File: config.mk
export PLATFORM = ihp-sg13g2
export DESIGN_NAME = controle_varredura_display
export DESIGN_NICKNAME = d
export VERILOG_FILES = /design/src/rtl/controle_varredura_display.sv
export SDC_FILE = /design/constraint.sdc
export NUM_CORES = 1
export LEC_CHECK = 0
export BUFFER_PORTS_ARGS = -buffer_cell sg13g2_buf_2
export CAP_MARGIN = 5
export CORE_MARGIN = 24
export CORE_UTILIZATION = 50
export CTS_CLUSTER_SIZE = 7
export DETAILED_ROUTE_END_ITERATION = 6
export PLACE_DENSITY = 0.8
export SLEW_MARGIN = 20
export SYNTH_ARGS = -nofsm -noshare
export SYNTH_HDL_FRONTEND = slang
export SYNTH_SLANG_ARGS = --single-unit
export TNS_END_PERCENT = 50
File: constraint.sdc
create_clock -name clk -period 1.5 [get_ports clk]
set_input_delay 0.3 -clock clk [delete_from_list [all_inputs] [get_ports clk]]
set_output_delay 0.3 -clock clk [all_outputs]
set_load 0.005 [all_outputs]
File: src/rtl/controle_varredura_display.sv
`default_nettype none
// ============================================================================
//  Module      : controle_varredura_display
//  Description : Scan controller for the two-digit scoreboard display.
//                Latches the BCD score once per frame, drives the nibble
//                multiplexer select (escolha) and the active-low digit
//                enables (anodo), with a blanking gap before each digit.
//
//  Ports       : clk        - system clock, rising edge
//                reset      - synchronous active-high reset
//                placar     - BCD score, [3:0] units, [7:4] tens
//                habilita   - scan enable, 0 = idle/dark
//                apaga_zero - blank tens digit when it is zero
//                N          - latched score for the multiplexer
//                escolha    - mux select, 0 = units, 1 = tens
//                anodo      - active-low enables, [0] units, [1] tens
//                quadro     - one-cycle pulse on the first cycle of a frame
//
//  Revision    : 1.0 - initial release
// ============================================================================
module controle_varredura_display #(
    parameter int DIV   = 50000,
    parameter int BLANK = 500
) (
    input  logic       clk,
    input  logic       reset,
    input  logic [7:0] placar,
    input  logic       habilita,
    input  logic       apaga_zero,
    output logic [7:0] N,
    output logic       escolha,
    output logic [1:0] anodo,
    output logic       quadro
);

    localparam int CW = (DIV > 1) ? $clog2(DIV) : 1;
    localparam logic [CW-1:0] C_BLANK_LAST = CW'(BLANK - 1);
    localparam logic [CW-1:0] C_SLOT_LAST  = CW'(DIV - 1);

    typedef enum logic [2:0] {
        S_IDLE    = 3'd0,
        S_BLANK_U = 3'd1,
        S_SHOW_U  = 3'd2,
        S_BLANK_T = 3'd3,
        S_SHOW_T  = 3'd4
    } state_t;

    state_t        r_state_q, w_state_d;
    logic [CW-1:0] r_cnt_q,   w_cnt_d;
    logic [7:0]    r_n_q,     w_n_d;
    logic          r_z_q,     w_z_d;

    always_ff @(posedge clk) begin
        if (reset) begin
            r_state_q <= S_IDLE;
            r_cnt_q   <= '0;
            r_n_q     <= 8'h00;
            r_z_q     <= 1'b0;
        end else begin
            r_state_q <= w_state_d;
            r_cnt_q   <= w_cnt_d;
            r_n_q     <= w_n_d;
            r_z_q     <= w_z_d;
        end
    end

    // Next-state logic. The counter runs straight through a BLANK/SHOW pair
    // and is only cleared on entry to a BLANK state (a new slot).
    always_comb begin
        w_state_d = r_state_q;
        w_cnt_d   = r_cnt_q + 1'b1;
        w_n_d     = r_n_q;
        w_z_d     = r_z_q;

        if (!habilita) begin
            w_state_d = S_IDLE;
            w_cnt_d   = '0;
        end else begin
            case (r_state_q)
                S_IDLE: begin
                    w_state_d = S_BLANK_U;
                    w_cnt_d   = '0;
                    w_n_d     = placar;
                    w_z_d     = apaga_zero;
                end
                S_BLANK_U: begin
                    if (r_cnt_q == C_BLANK_LAST) w_state_d = S_SHOW_U;
                end
                S_SHOW_U: begin
                    if (r_cnt_q == C_SLOT_LAST) begin
                        w_state_d = S_BLANK_T;
                        w_cnt_d   = '0;
                    end
                end
                S_BLANK_T: begin
                    if (r_cnt_q == C_BLANK_LAST) w_state_d = S_SHOW_T;
                end
                S_SHOW_T: begin
                    if (r_cnt_q == C_SLOT_LAST) begin
                        // Frame boundary: take one coherent sample of the score
                        w_state_d = S_BLANK_U;
                        w_cnt_d   = '0;
                        w_n_d     = placar;
                        w_z_d     = apaga_zero;
                    end
                end
                default: begin
                    w_state_d = S_IDLE;
                    w_cnt_d   = '0;
                end
            endcase
        end
    end

    // Moore outputs: registered state, counter and frame latch only.
    always_comb begin
        anodo   = 2'b11;
        escolha = 1'b0;
        quadro  = 1'b0;
        case (r_state_q)
            S_BLANK_U: quadro = (r_cnt_q == '0);
            S_SHOW_U:  anodo  = 2'b10;
            S_BLANK_T: escolha = 1'b1;
            S_SHOW_T: begin
                escolha = 1'b1;
                anodo   = (r_z_q && (r_n_q[7:4] == 4'h0)) ? 2'b11 : 2'b01;
            end
            default: ;
        endcase
    end

    assign N = r_n_q;

endmodule
`default_nettype wire

==> results of run 1 <==
stage by stage:
stage / instances / total power [uW]
4_1_cts: 222 / 1380
2_1_floorplan: 190 / 1080
6_report: 223 / 1380
3_3_place_gp: 217 / 1110
3_5_place_dp: 217 / 1120
5_1_grt: 223 / 1420
repair_timing:
item / in CTS / in global routing
setup buffers: 0 / 1
hold buffers: 0 / 0
hold endpoints to repair: 0 / 0
endpoints found under the setup margin: 0 / 6
cells in the final DEF (no fill, tap or decap):
master	n
or2_1	2
tiehi	28
nand4_1	4
buf_1	10
or3_1	1
nor4_1	6
nand2_1	21
nand3_1	7
nor2_1	23
dfrbpq_1	28
nand2b_1	10
o21ai_1	3
xor2_1	8
buf_8	1
xnor2_1	9
buf_4	5
buf_2	24
or4_1	1
a22oi_1	2
nor3_1	6
and2_1	3
nor2b_1	4
nand3b_1	2
a21o_1	1
inv_1	4
a21oi_1	10
layer usage:
layer,track usage,up-vias
Metal3,0.0650,59
Metal5,0,-
Metal4,0.00326,0
Metal2,0.136,542
Metal1,-,658
worst max-delay path, cell delays in order (launching register included):
cell and delay (ns):
dfrbpq_1 0.23, nand2_1 0.14, or4_1 0.22, o21ai_1 0.30, buf_1 0.17, nand2_1 0.07
a21oi_1 0.08
kinds of logic (layout without fill, tap and decap cells):
group           count (synthesis)  after routing  share of synthesized area
simple gates                   90             90                      0.290
flops                          28             28                      0.516
xor+xnor                       17             17                     0.0928
compound gates                 16             16                     0.0573
buf+inv                        11             44                     0.0416
other cells                     1             28                    0.00273
power breakdown:
group / internal [uW] / switching, uW
clock: 123 / 149
sequential: 1020 / 7.74
combinational: 34.8 / 37.0
total: 1180 / 193
area by class of cell:
| type | instances | area (um2) |
|---|---|---|
| inverter | 4 | 21.8 |
| sequential | 28 | 1370 |
| multi-input combinational | 123 | 1170 |
| timing repair buffer | 35 | 314 |
| clock buffer | 5 | 72.6 |
| fill | 257 | 1780 |
| tie | 28 | 203 |
path summary, 6_finish.rpt:
check,start,endpoint
setup / recovery,r_cnt_q[6],N[4]
hold / removal,reset,N[6]
setup reg to reg,r_cnt_q[6],N[4]
hold reg to reg,N[3],N[3]
sequential cells by signal (all words and copies together), names as in the netlist:
name	flops
r_z_q	1
r_state_q	3
r_cnt_q	16
N	8
==> run summary, run 1 <==
The final clock period utilization by the worst path came out at 0.905. TritonCTS built the clock tree. The longest clock path from root to sink contains 2 buffers. The number of gates resized after CTS was 0.

With fillers left out, the area of the finished cells amounts to 3150 um2. The number of cells on the worst reg-to-reg path came out at 6. The global routing usage summed across all routing layers came out at 0.0489. In the synthesized netlist the dominant register cell turns out to be dfrbpq_1. Prior to clock tree synthesis, the placed netlist has a worst setup slack of 0.112 ns.

The run gives 1.42 ns as the data arrival time of the critical path. For the clock latency reported for the late side of the worst-skew pair, the log shows 0.19 ns. For the slack of the worst reg-to-reg path, the log shows 0.14 ns. The share of final-layout standard cells stronger than drive strength 1 came out at 0.135. The die is 121 um tall. Minimum hold slack: 0.254 ns. Routability-driven placement finished with a final weighted congestion of 0.485. The synthesis-stage register bit count is 28. The element type at the critical path end is a flip-flop. The dominant cell by count in the synthesized netlist is dfrbpq_1. The logs give 0.124 uW for the static leakage and 1810 um for the routed length on Metal3. The final routed wire length divided by cell count is 21.9 um, and the cell depth of the worst hold path is 2. The tools report the maximum number of pins on one net before global-route repair as 9.

Via count of the first global-routing pass: 1260. Summing every instance area after synthesis gives 2660 um2. The tools report the highest clock rate as 737 MHz. The tools report the maximum ir drop on the vdd rail as 4200 uV. The cell taking the most area after synthesis is dfrbpq_1. The average instance in the mapped netlist occupies 16.3 um2.

The count of yosys warnings during synthesis came out at 1. The tools report the violation count after the first detailed-routing iteration as 133. In this run the tool buffered the top-level ports with 23 buffer cells. The number of nets in the final layout was 237. For the max-fanout violation count, the log shows 0. The worst setup path is of the reg2reg kind. After detailed placement, the total cell area comes to 3070 um2. In this run the top signal layer used is Metal4. The run gives 0 as the count of final hold-check violations.

In the routed layout, each cell is associated on average with a via count of 5.65. The logs give 0 for the number of antenna violations at the first check in global routing and 0.143 ns for the final worst slack. For this design, the sink count on the clock tree is 28. The tools report the wire length on Metal2 as 2780 um. The routed design uses 283 um of Metal4 wire. CTS built an H-tree with a depth of 2. In this run the count of I/O pins placed on the die edge is 24.

The repair_antennas step left the layout with diodes totalling 0. The cell area power density works out to 436 nW/um2. Compared with the post-synthesis result, the final layout area differs by 18.6%.

For the finished layout, the period the worst path requires is 1.36 ns. The worst setup path is launched from a flip-flop. The cell sitting at the root of the clock tree is a buf_4. Counting every instance in the synthesized netlist gives 163. Register clock-pin slew on the reported worst setup and hold paths: 0.05 ns. The run gives 0.639 as the final core utilization.

The first global-routing pass estimated 7880 um of wire. The initial core utilization is 0.539, and the remaining global-route overflow is 0. The number of core rows was 18; the core outline area was 4930 um2. The post-route clock skew was 0.00293 ns; the width of the die was 121 um. For this floorplan the total number of well-tap instances is 0. Highest net fanout along the worst path: 7. The run gives 0 as the count of unresolved DRC violations after routing. The netlist uses 25 different library cells. The relative slew slack was 0.843; the via count was 1259. The sequential element share of the synthesized area is 0.516.

Data on the critical path is required at its endpoint by 1.56 ns. The final count of negative-setup-slack endpoints is 0, and the total die area is 14600 um2. The routed design has 4870 um of wire. The top-area cell type share of the netlist area is 0.516. By count the netlist is led by dfrbpq_1, nor2_1, nand2_1. Once detail routing completed, the nets flagged for antenna violations numbered 0. The run finished with clean final reports. Yosys attributes the largest share of cell area to dfrbpq_1, nor2_1, nand2_1. At the pin with the least slew margin, the transition time is 0.394 ns. The path class of the tightest hold or removal check is in2reg. The setup TNS was 0 ns; the count of final max-slew check failures was 0.

Setup repair after global routing left no endpoint under its margin. The logs give 0 for the number of maximum-capacitance violations and 3930 um for the sum of net half-perimeters after detailed placement. The run gives 4 as the first-pass iteration count of the detailed router.

TritonCTS created 5 clock buffers.
(Power assumes the default switching activity.)
==> run 2, diff against run 1 <==
--- a/config.mk
+++ b/config.mk
@@ -5,6 +5,7 @@
 export SDC_FILE = /design/constraint.sdc
 export NUM_CORES = 1
 export LEC_CHECK = 0
+export ABC_AREA = 1
 export BUFFER_PORTS_ARGS = -buffer_cell sg13g2_buf_2
 export CAP_MARGIN = 5
 export CORE_MARGIN = 24
==> run 2 against run 1 <==
Power grew 9.0%. Maximum frequency shrank 0.25%. First-iteration DRC count fell by 32%. Critical path depth grew 2. Die area shrank 2.8%. Sequential cell count did not move. Clock-buffer cell count did not move. Critical path type unchanged.
==> run summary, run 2 <==
The via count came out at 1207 (-4.1%). The tools report the count of unresolved DRC violations after routing as 0 (unchanged). After synthesis, the most frequently instantiated cells are inv_1, dfrbpq_1, nor2_1. The worst hold path begins at r_cnt_q[0].

The uppermost layer routed was Metal4. The first-pass iteration count of the detailed router was 4 (unchanged). Kind of launch point of the worst setup path: a flip-flop. Leaving out fill and tap cells, the most frequent cell in the layout is inv_1. Sum of net half-perimeters after detailed placement: 3620 um (-7.9%). The tools report the worst hold endpoint as r_cnt_q[0]. For the highest clock rate, the log shows 735 MHz (-0.25%). The run gives 4390 uV (+4.7%) as the maximum ir drop on the vdd rail.

Sorting the synthesized cells by area gives the leading types as dfrbpq_1, inv_1, nor2_1. The count of cell types in the netlist was 23 (-8.0%). The logs give 0 (unchanged) for the count of final hold-check violations and 1870 um (+3.5%) for the routed length on Metal3. For the post-route cell area, the log shows 3060 um2 (-3.0%).

The number of primary I/O pins is 24 (unchanged), and the number of sinks driven by the clock tree is 28 (unchanged). The amount of wire on Metal4 after detailed routing was 176 um (-38%). The average via count per standard cell works out to 5.23 (-7.5%). The slew at the pin with the worst max-slew slack works out to 0.245 ns (-0.149 ns).

The core outline area is 4830 um2 (-2.0%). The tools report the count of mapped cells out of synthesis as 170 (+4.3%). The sequential element share of the synthesized area was 0.541 (+0.0251). The highest net fanout along the worst path is 5 (-2). The run gives 18 (unchanged) as the number of core rows.

Most used flip-flop cell after synthesis: dfrbpq_1. The clock latency reported for the late side of the worst-skew pair is 0.19 ns (about the same), and the total power after layout is 1500 uW (+9.0%). Count of yosys warnings during synthesis: 1 (unchanged). The via count of the first global-routing pass was 1250 (-0.79%).

Compared with the post-synthesis result, the final layout area differs by 20.6%. TritonCTS built the clock tree. The cell total after placement came out at 224 (+3.2%). The synthesized area divided by synthesized cell count came out at 14.9 um2 (-8.6%). The cell depth of the worst hold path is 1 (-1). The H-tree depth was 2 (unchanged). The filler cell count was 282 (+9.7%); the maximum number of pins on one net before global-route repair was 9 (unchanged). The run gives 0.14 ns (about the same) as the slack of the worst reg-to-reg path. The tools report the global routing usage summed across all routing layers as 0.0466 (-0.00229).

The diode insertion count for antenna repair is 0 (unchanged), and the post-synthesis instance area is 2540 um2 (-4.6%). Top-area cell type share of the netlist area: 0.541 (+0.0251). The final routed wirelength across all metal layers was 4370 um (-10%). The maximum clock path buffer count came out at 2 (unchanged). The required time of the critical path came out at 1.58 ns (+0.02 ns).

Path type of the worst min-delay path: reg2reg. The flow ran to the end, and the final reports show no timing, DRC or antenna violations. The number of cells on the worst reg-to-reg path was 8 (+2).

By startpoint and endpoint, the worst setup path is classified as reg2reg. The run gives 7320 um (-7.1%) as the wire length of the first global-routing pass. The number of nets with antenna violations after routing is 0 (unchanged). Remaining global-route overflow: 0 (unchanged). The max-fanout violation count came out at 0 (unchanged).

The final routed wire length divided by cell count is 18.9 um (-13%), and the number of standard cells in the layout, taps in and fillers out is 231 (+3.6%). The post-route clock skew is 0.00371 ns (+0.000773 ns). Setup repair after global routing could not meet its margin everywhere.

The run gives 0 (unchanged) as the tapcell count. The worst setup path is captured at a flip-flop. The worst register-to-register path begins at r_cnt_q[4]. The largest register by flop count is r_cnt_q. The number of buffers added to fix hold violations after cts was 0 (unchanged); the area after detailed placement was 2970 um2 (-3.4%).

The library cells used most frequently in the layout, excluding fill and tap cells, are inv_1, dfrbpq_1, tiehi. Width of the die: 119 um (-1.4%). The logs give 2330 um (-16%) for the wire length on Metal2 and 245 (+3.4%) for the number of nets in the final layout. The number of antenna violations at the first check in global routing was 0 (unchanged). The initial core utilization is 0.525 (-0.0146). The static leakage is 0.118 uW (-5.1%). Share of final-layout standard cells stronger than drive strength 1: 0.152 (+0.0170).

Number of maximum-capacitance violations: 0 (unchanged). inv_1 is the most common cell in the netlist. For the data arrival time of the critical path, the log shows 1.44 ns (+0.02 ns).

The violation count after the first detailed-routing iteration was 90 (-32%); the number of flip-flops in the largest register was 16 (unchanged). The relative slew slack is 0.902 (+0.0593), and the die extent in y is 119 um (-1.4%). The final count of negative-setup-slack endpoints is 0 (unchanged), and the register clock-pin slew on the reported worst setup and hold paths is 0.05 ns (about the same). For the number of buffers created by CTS, the log shows 5 (unchanged). The final clock period utilization by the worst path works out to 0.907 (+0.00228). The total of buffers placed on input and output ports is 23 (unchanged), and the cell area power density is 490 nW/um2 (+12%). The largest total area in the synthesized netlist belongs to dfrbpq_1. The worst reg2reg path endpoint was r_cnt_q[14]. The run gives 0 (unchanged) as the count of final max-slew check failures. The total die area was 14200 um2 (-2.8%); the shortest period the worst path allows was 1.36 ns (+0.00343 ns). Final RePlAce weighted congestion: 0.501 (+3.3%). The synthesis-stage register bit count works out to 28 (unchanged). The tree is rooted in a buf_4.
run 2: cell types whose count changed in the layout (fill, tap and decap cells not counted), sizes merged, moves of 8 or more:
cell / previous run / this run
nor3: 6 / 16
nand2b: 10 / 1
nand2: 21 / 13
xor2: 8 / 0
inv: 4 / 34
xnor2: 9 / 1
o21ai: 3 / 16
run 2: timing repair:
action / CTS / global route
setup endpoints to repair: 0 / 2
setup buffers: 0 / 2
gates resized for setup: 0 / 1
run 2: cells by family after synthesis:
family,after synthesis,synth area share
simple gates,74,0.260
buf+inv,36,0.0808
compound gates,30,0.109
flops,28,0.541
xor+xnor,1,0.00572
other cells,1,0.00286
run 2: worst max path at each step:
stage / start / endpoint / slack [ns] / cells after the start
floorplan: r_cnt_q[0] / r_cnt_q[15] / 0.30 / 7
global placement: r_cnt_q[10] / N[2] / 0.13 / 9
detailed placement: r_cnt_q[10] / N[2] / 0.15 / 9
CTS: r_state_q[0] / quadro / 0.09 / 6
global route: r_cnt_q[4] / r_cnt_q[14] / -0.03 / 8
finish: r_cnt_q[4] / r_cnt_q[14] / 0.14 / 8
run 2: metal layers:
layer,vias to the layer above,track usage
Metal5,-,0
Metal4,0,0.00367
Metal3,26,0.0737
Metal2,503,0.114
Metal1,678,-
run 2: stage by stage:
stage	TNS (ns)	hold slack, ns	setup WS, ns	utilization
floorplan	0	0.258	0.296	-
global placement	0	0.268	0.127	0.614
detailed placement	0	0.277	0.151	0.614
CTS	0	0.291	0.0935	0.629
global route	-0.0346	0.297	-0.0346	0.633
finish	0	0.285	0.140	0.633
run 2: worst max-delay path: stages (launching register included):
cell and delay (ns):
dfrbpq_1 0.24, nand3_1 0.14, inv_1 0.05, nand4_1 0.23, nor4_2 0.24, buf_2 0.14
and2_1 0.10, nor2_1 0.04, nor2_1 0.06
run 2: power breakdown:
part           total, uW  internal, uW  switching [uW]
clock network        271           123             148
registers           1080          1060            16.4
logic                151          61.7            89.1
run 2: cell type report:
cell class	instances	area, um2	share of cell area
Clock buffer	5	72.6	0.0237
Inverter	34	187	0.0611
Multi-Input combinational cell	105	956	0.313
Sequential cell	28	1370	0.448
Tie cell	28	203	0.0664
Timing Repair Buffer	31	269	0.0878
==> run 3, diff against run 2 <==
--- a/config.mk
+++ b/config.mk
@@ -13,6 +13,7 @@
 export CTS_CLUSTER_SIZE = 7
 export DETAILED_ROUTE_END_ITERATION = 6
 export PLACE_DENSITY = 0.8
+export REMOVE_ABC_BUFFERS = 1
 export SLEW_MARGIN = 20
 export SYNTH_ARGS = -nofsm -noshare
 export SYNTH_HDL_FRONTEND = slang
==> run 3 against run 2 <==
Non-clock buffer count grew 1. Maximum frequency down 2.1%. Combinational power rose by 4%. Cell count is 0.43% higher. Sequential cell count is the same. Cell area is 0.42% higher. Global-route usage shrank 0.087 points. Worst hold slack barely moved. Register-to-register slack got worse by 0.03 ns. Worst setup slack lost 0.029 ns. Critical path type unchanged. Largest cell class unchanged.
==> run summary, run 3 (synthesized netlist as in run 2, its figures left out) <==
For the initial core utilization, the log shows 0.525 (unchanged). The total die area is 14200 um2 (unchanged). The logs give 1196 (-4.3%) for the via count of the first global-routing pass and 0.903 (+0.00127) for the relative slew slack. The max-fanout violation count was 0 (unchanged). The clock latency reported for the late side of the worst-skew pair is 0.20 ns (about the same). The filler cell count was 268 (-5.0%); the die extent in y was 119 um (unchanged). H-tree depth: 2 (unchanged). The diode insertion count for antenna repair is 0 (unchanged).

The slew at the pin with the worst max-slew slack was 0.242 ns (-0.00320 ns); the number of sinks driven by the clock tree was 28 (unchanged). Post-route clock skew: 0.00183 ns (-0.00188 ns). The kind of cell with the highest combined delay along the critical path is simple AND/OR/NAND/NOR gates.

For the core outline area, the log shows 4830 um2 (unchanged). Path type of the worst min-delay path: reg2reg. The number of flip-flops in the largest register is 16 (unchanged), and the required time of the critical path is 1.58 ns (about the same).

For the count of final max-slew check failures, the log shows 0 (unchanged). The global routing usage summed across all routing layers is 0.0457 (-0.000869). The wire length of the first global-routing pass was 6990 um (-4.4%). The final routed wirelength across all metal layers is 4380 um (+0.27%), and the post-route cell area is 3070 um2 (+0.42%). For this design, the slowest cell found on the critical path is nor4_2. The cell total after placement was 226 (+0.89%); the count of final hold-check violations was 0 (unchanged). The data arrival time of the critical path is 1.47 ns (+0.03 ns), and the final count of negative-setup-slack endpoints is 0 (unchanged). The share of final-layout standard cells stronger than drive strength 1 was 0.151 (-0.000653). The final routed wire length divided by cell count works out to 18.9 um (-0.16%).

The worst setup path is launched from a flip-flop. TritonCTS built the clock tree. The width of the die is 119 um (unchanged), and the number of core rows is 18 (unchanged). The slack of the worst reg-to-reg path was 0.11 ns (-0.03 ns); the total of buffers placed on input and output ports was 23 (unchanged).

The number of buffers created by CTS is 5 (unchanged). The tools report the count of unresolved DRC violations after routing as 0 (unchanged). Average via count per standard cell: 5.31 (+1.5%). The final clock period utilization by the worst path came out at 0.926 (+0.0194).

Leaving out fill and tap cells, the most frequent cells in the layout are inv_1, dfrbpq_1, tiehi. The number of cells on the worst reg-to-reg path was 8 (unchanged). Traced cell by cell, the critical path runs through nand2_2 > nor3_2 > nand4_1 > buf_4 > nor4_2 > nand3_1 > nand2_1 > nor2b_2. The library cell used most frequently in the layout, excluding fill and tap cells, is inv_1. The cell area power density is 490 nW/um2 (about the same), and the sum of net half-perimeters after detailed placement is 3600 um (-0.52%). The tools report the final core utilization as 0.636 (+0.00263).

The tools report the element type at the critical path end as a flip-flop. The tapcell count is 0 (unchanged), and the area growth from synthesis to layout is 21.1%. The via count came out at 1231 (+2.0%).

The cell depth of the worst hold path was 1 (unchanged); the static leakage was 0.119 uW (+1.2%). The shortest period the worst path allows is 1.39 ns (+0.0290 ns), and the highest net fanout along the worst path is 5 (unchanged). The logs give 2980 um2 (+0.49%) for the area after detailed placement and 0 (unchanged) for the number of buffers added to fix hold violations after cts.

Cell count along the critical path: 8 (unchanged). For the final RePlAce weighted congestion, the log shows 0.534 (+6.5%). The run gives 0 (unchanged) as the remaining global-route overflow. The run finished with clean final reports. Number of primary I/O pins: 24 (unchanged). The largest stage delay on the critical path was 0.24 ns (about the same). For the maximum number of pins on one net before global-route repair, the log shows 9 (unchanged). The run gives 4600 uV (+4.6%) as the maximum ir drop on the vdd rail. Buffer cell driving the clock tree root: buf_4.

The largest register by flop count was r_cnt_q. The first-pass iteration count of the detailed router is 4 (unchanged). The setup path with the least slack is of type reg2reg. The number of nets in the final layout is 246 (+0.41%). The number of antenna violations at the first check in global routing is 0 (unchanged). The tools report the maximum clock path buffer count as 2 (unchanged). The logs give 48 (-47%) for the violation count after the first detailed-routing iteration and 0 (unchanged) for the number of nets with antenna violations after routing. Setup repair after global routing could not meet its margin everywhere. Register clock-pin slew on the reported worst setup and hold paths: 0.05 ns (about the same). The number of maximum-capacitance violations is 0 (unchanged), and the number of standard cells in the layout, taps in and fillers out is 232 (+0.43%).

The highest clock rate came out at 720 MHz (-2.1%). Number of buffers and inverters on the critical path: 1 (-1).
-- run 3: cell type report --
class / count / area (um2) / area share
multi-input cells: 105 / 956 / 0.311
repair buffers: 32 / 281 / 0.0916
clock buffers: 5 / 72.6 / 0.0236
tie cells: 28 / 203 / 0.0662
inverters: 34 / 187 / 0.0608
flip-flops and latches: 28 / 1370 / 0.447
-- run 3: stage by stage --
step           TNS (ns)  hold WS (ns)  setup WS, ns  total power, uW
4_1_cts               0         0.289        0.0775             1510
2_1_floorplan         0         0.258         0.134             1170
3_3_place_gp          0         0.275         0.156             1240
6_report              0         0.285         0.111             1500
5_1_grt         -0.0496         0.293       -0.0459             1570
3_5_place_dp          0         0.275         0.124             1250
-- run 3: worst paths after layout --
check / end / from
worst max register to register: r_cnt_q[15] / r_cnt_q[0]
worst min-delay path: r_cnt_q[0] / r_cnt_q[0]
worst max-delay path: r_cnt_q[15] / r_cnt_q[0]
worst min register to register: r_cnt_q[0] / r_cnt_q[0]
-- run 3: worst reg2reg max path, delay by kind of cell (launching register included) --
family / cells / stage delay [ns]
buffers and inverters: 1 / 0.12
and+or+nand+nor: 7 / 0.95
DFF: 1 / 0.21
-- run 3: timing repair --
action,4_1_cts,5_1_grt
resized for setup,0,1
setup endpoints to repair,0,2
setup buffers,0,1
-- run 3: where the power goes --
group          internal [uW]  switching, uW
logic                   63.1           93.4
clock network            123            147
registers               1060           16.5
-- run 3: per-layer routing --
metal	wire length [um]	vias to the layer above	GRT usage
Metal1	-	685	-
Metal2	2320	519	0.115
Metal3	1940	27	0.0730
Metal4	125	0	0
Metal5	0	-	0
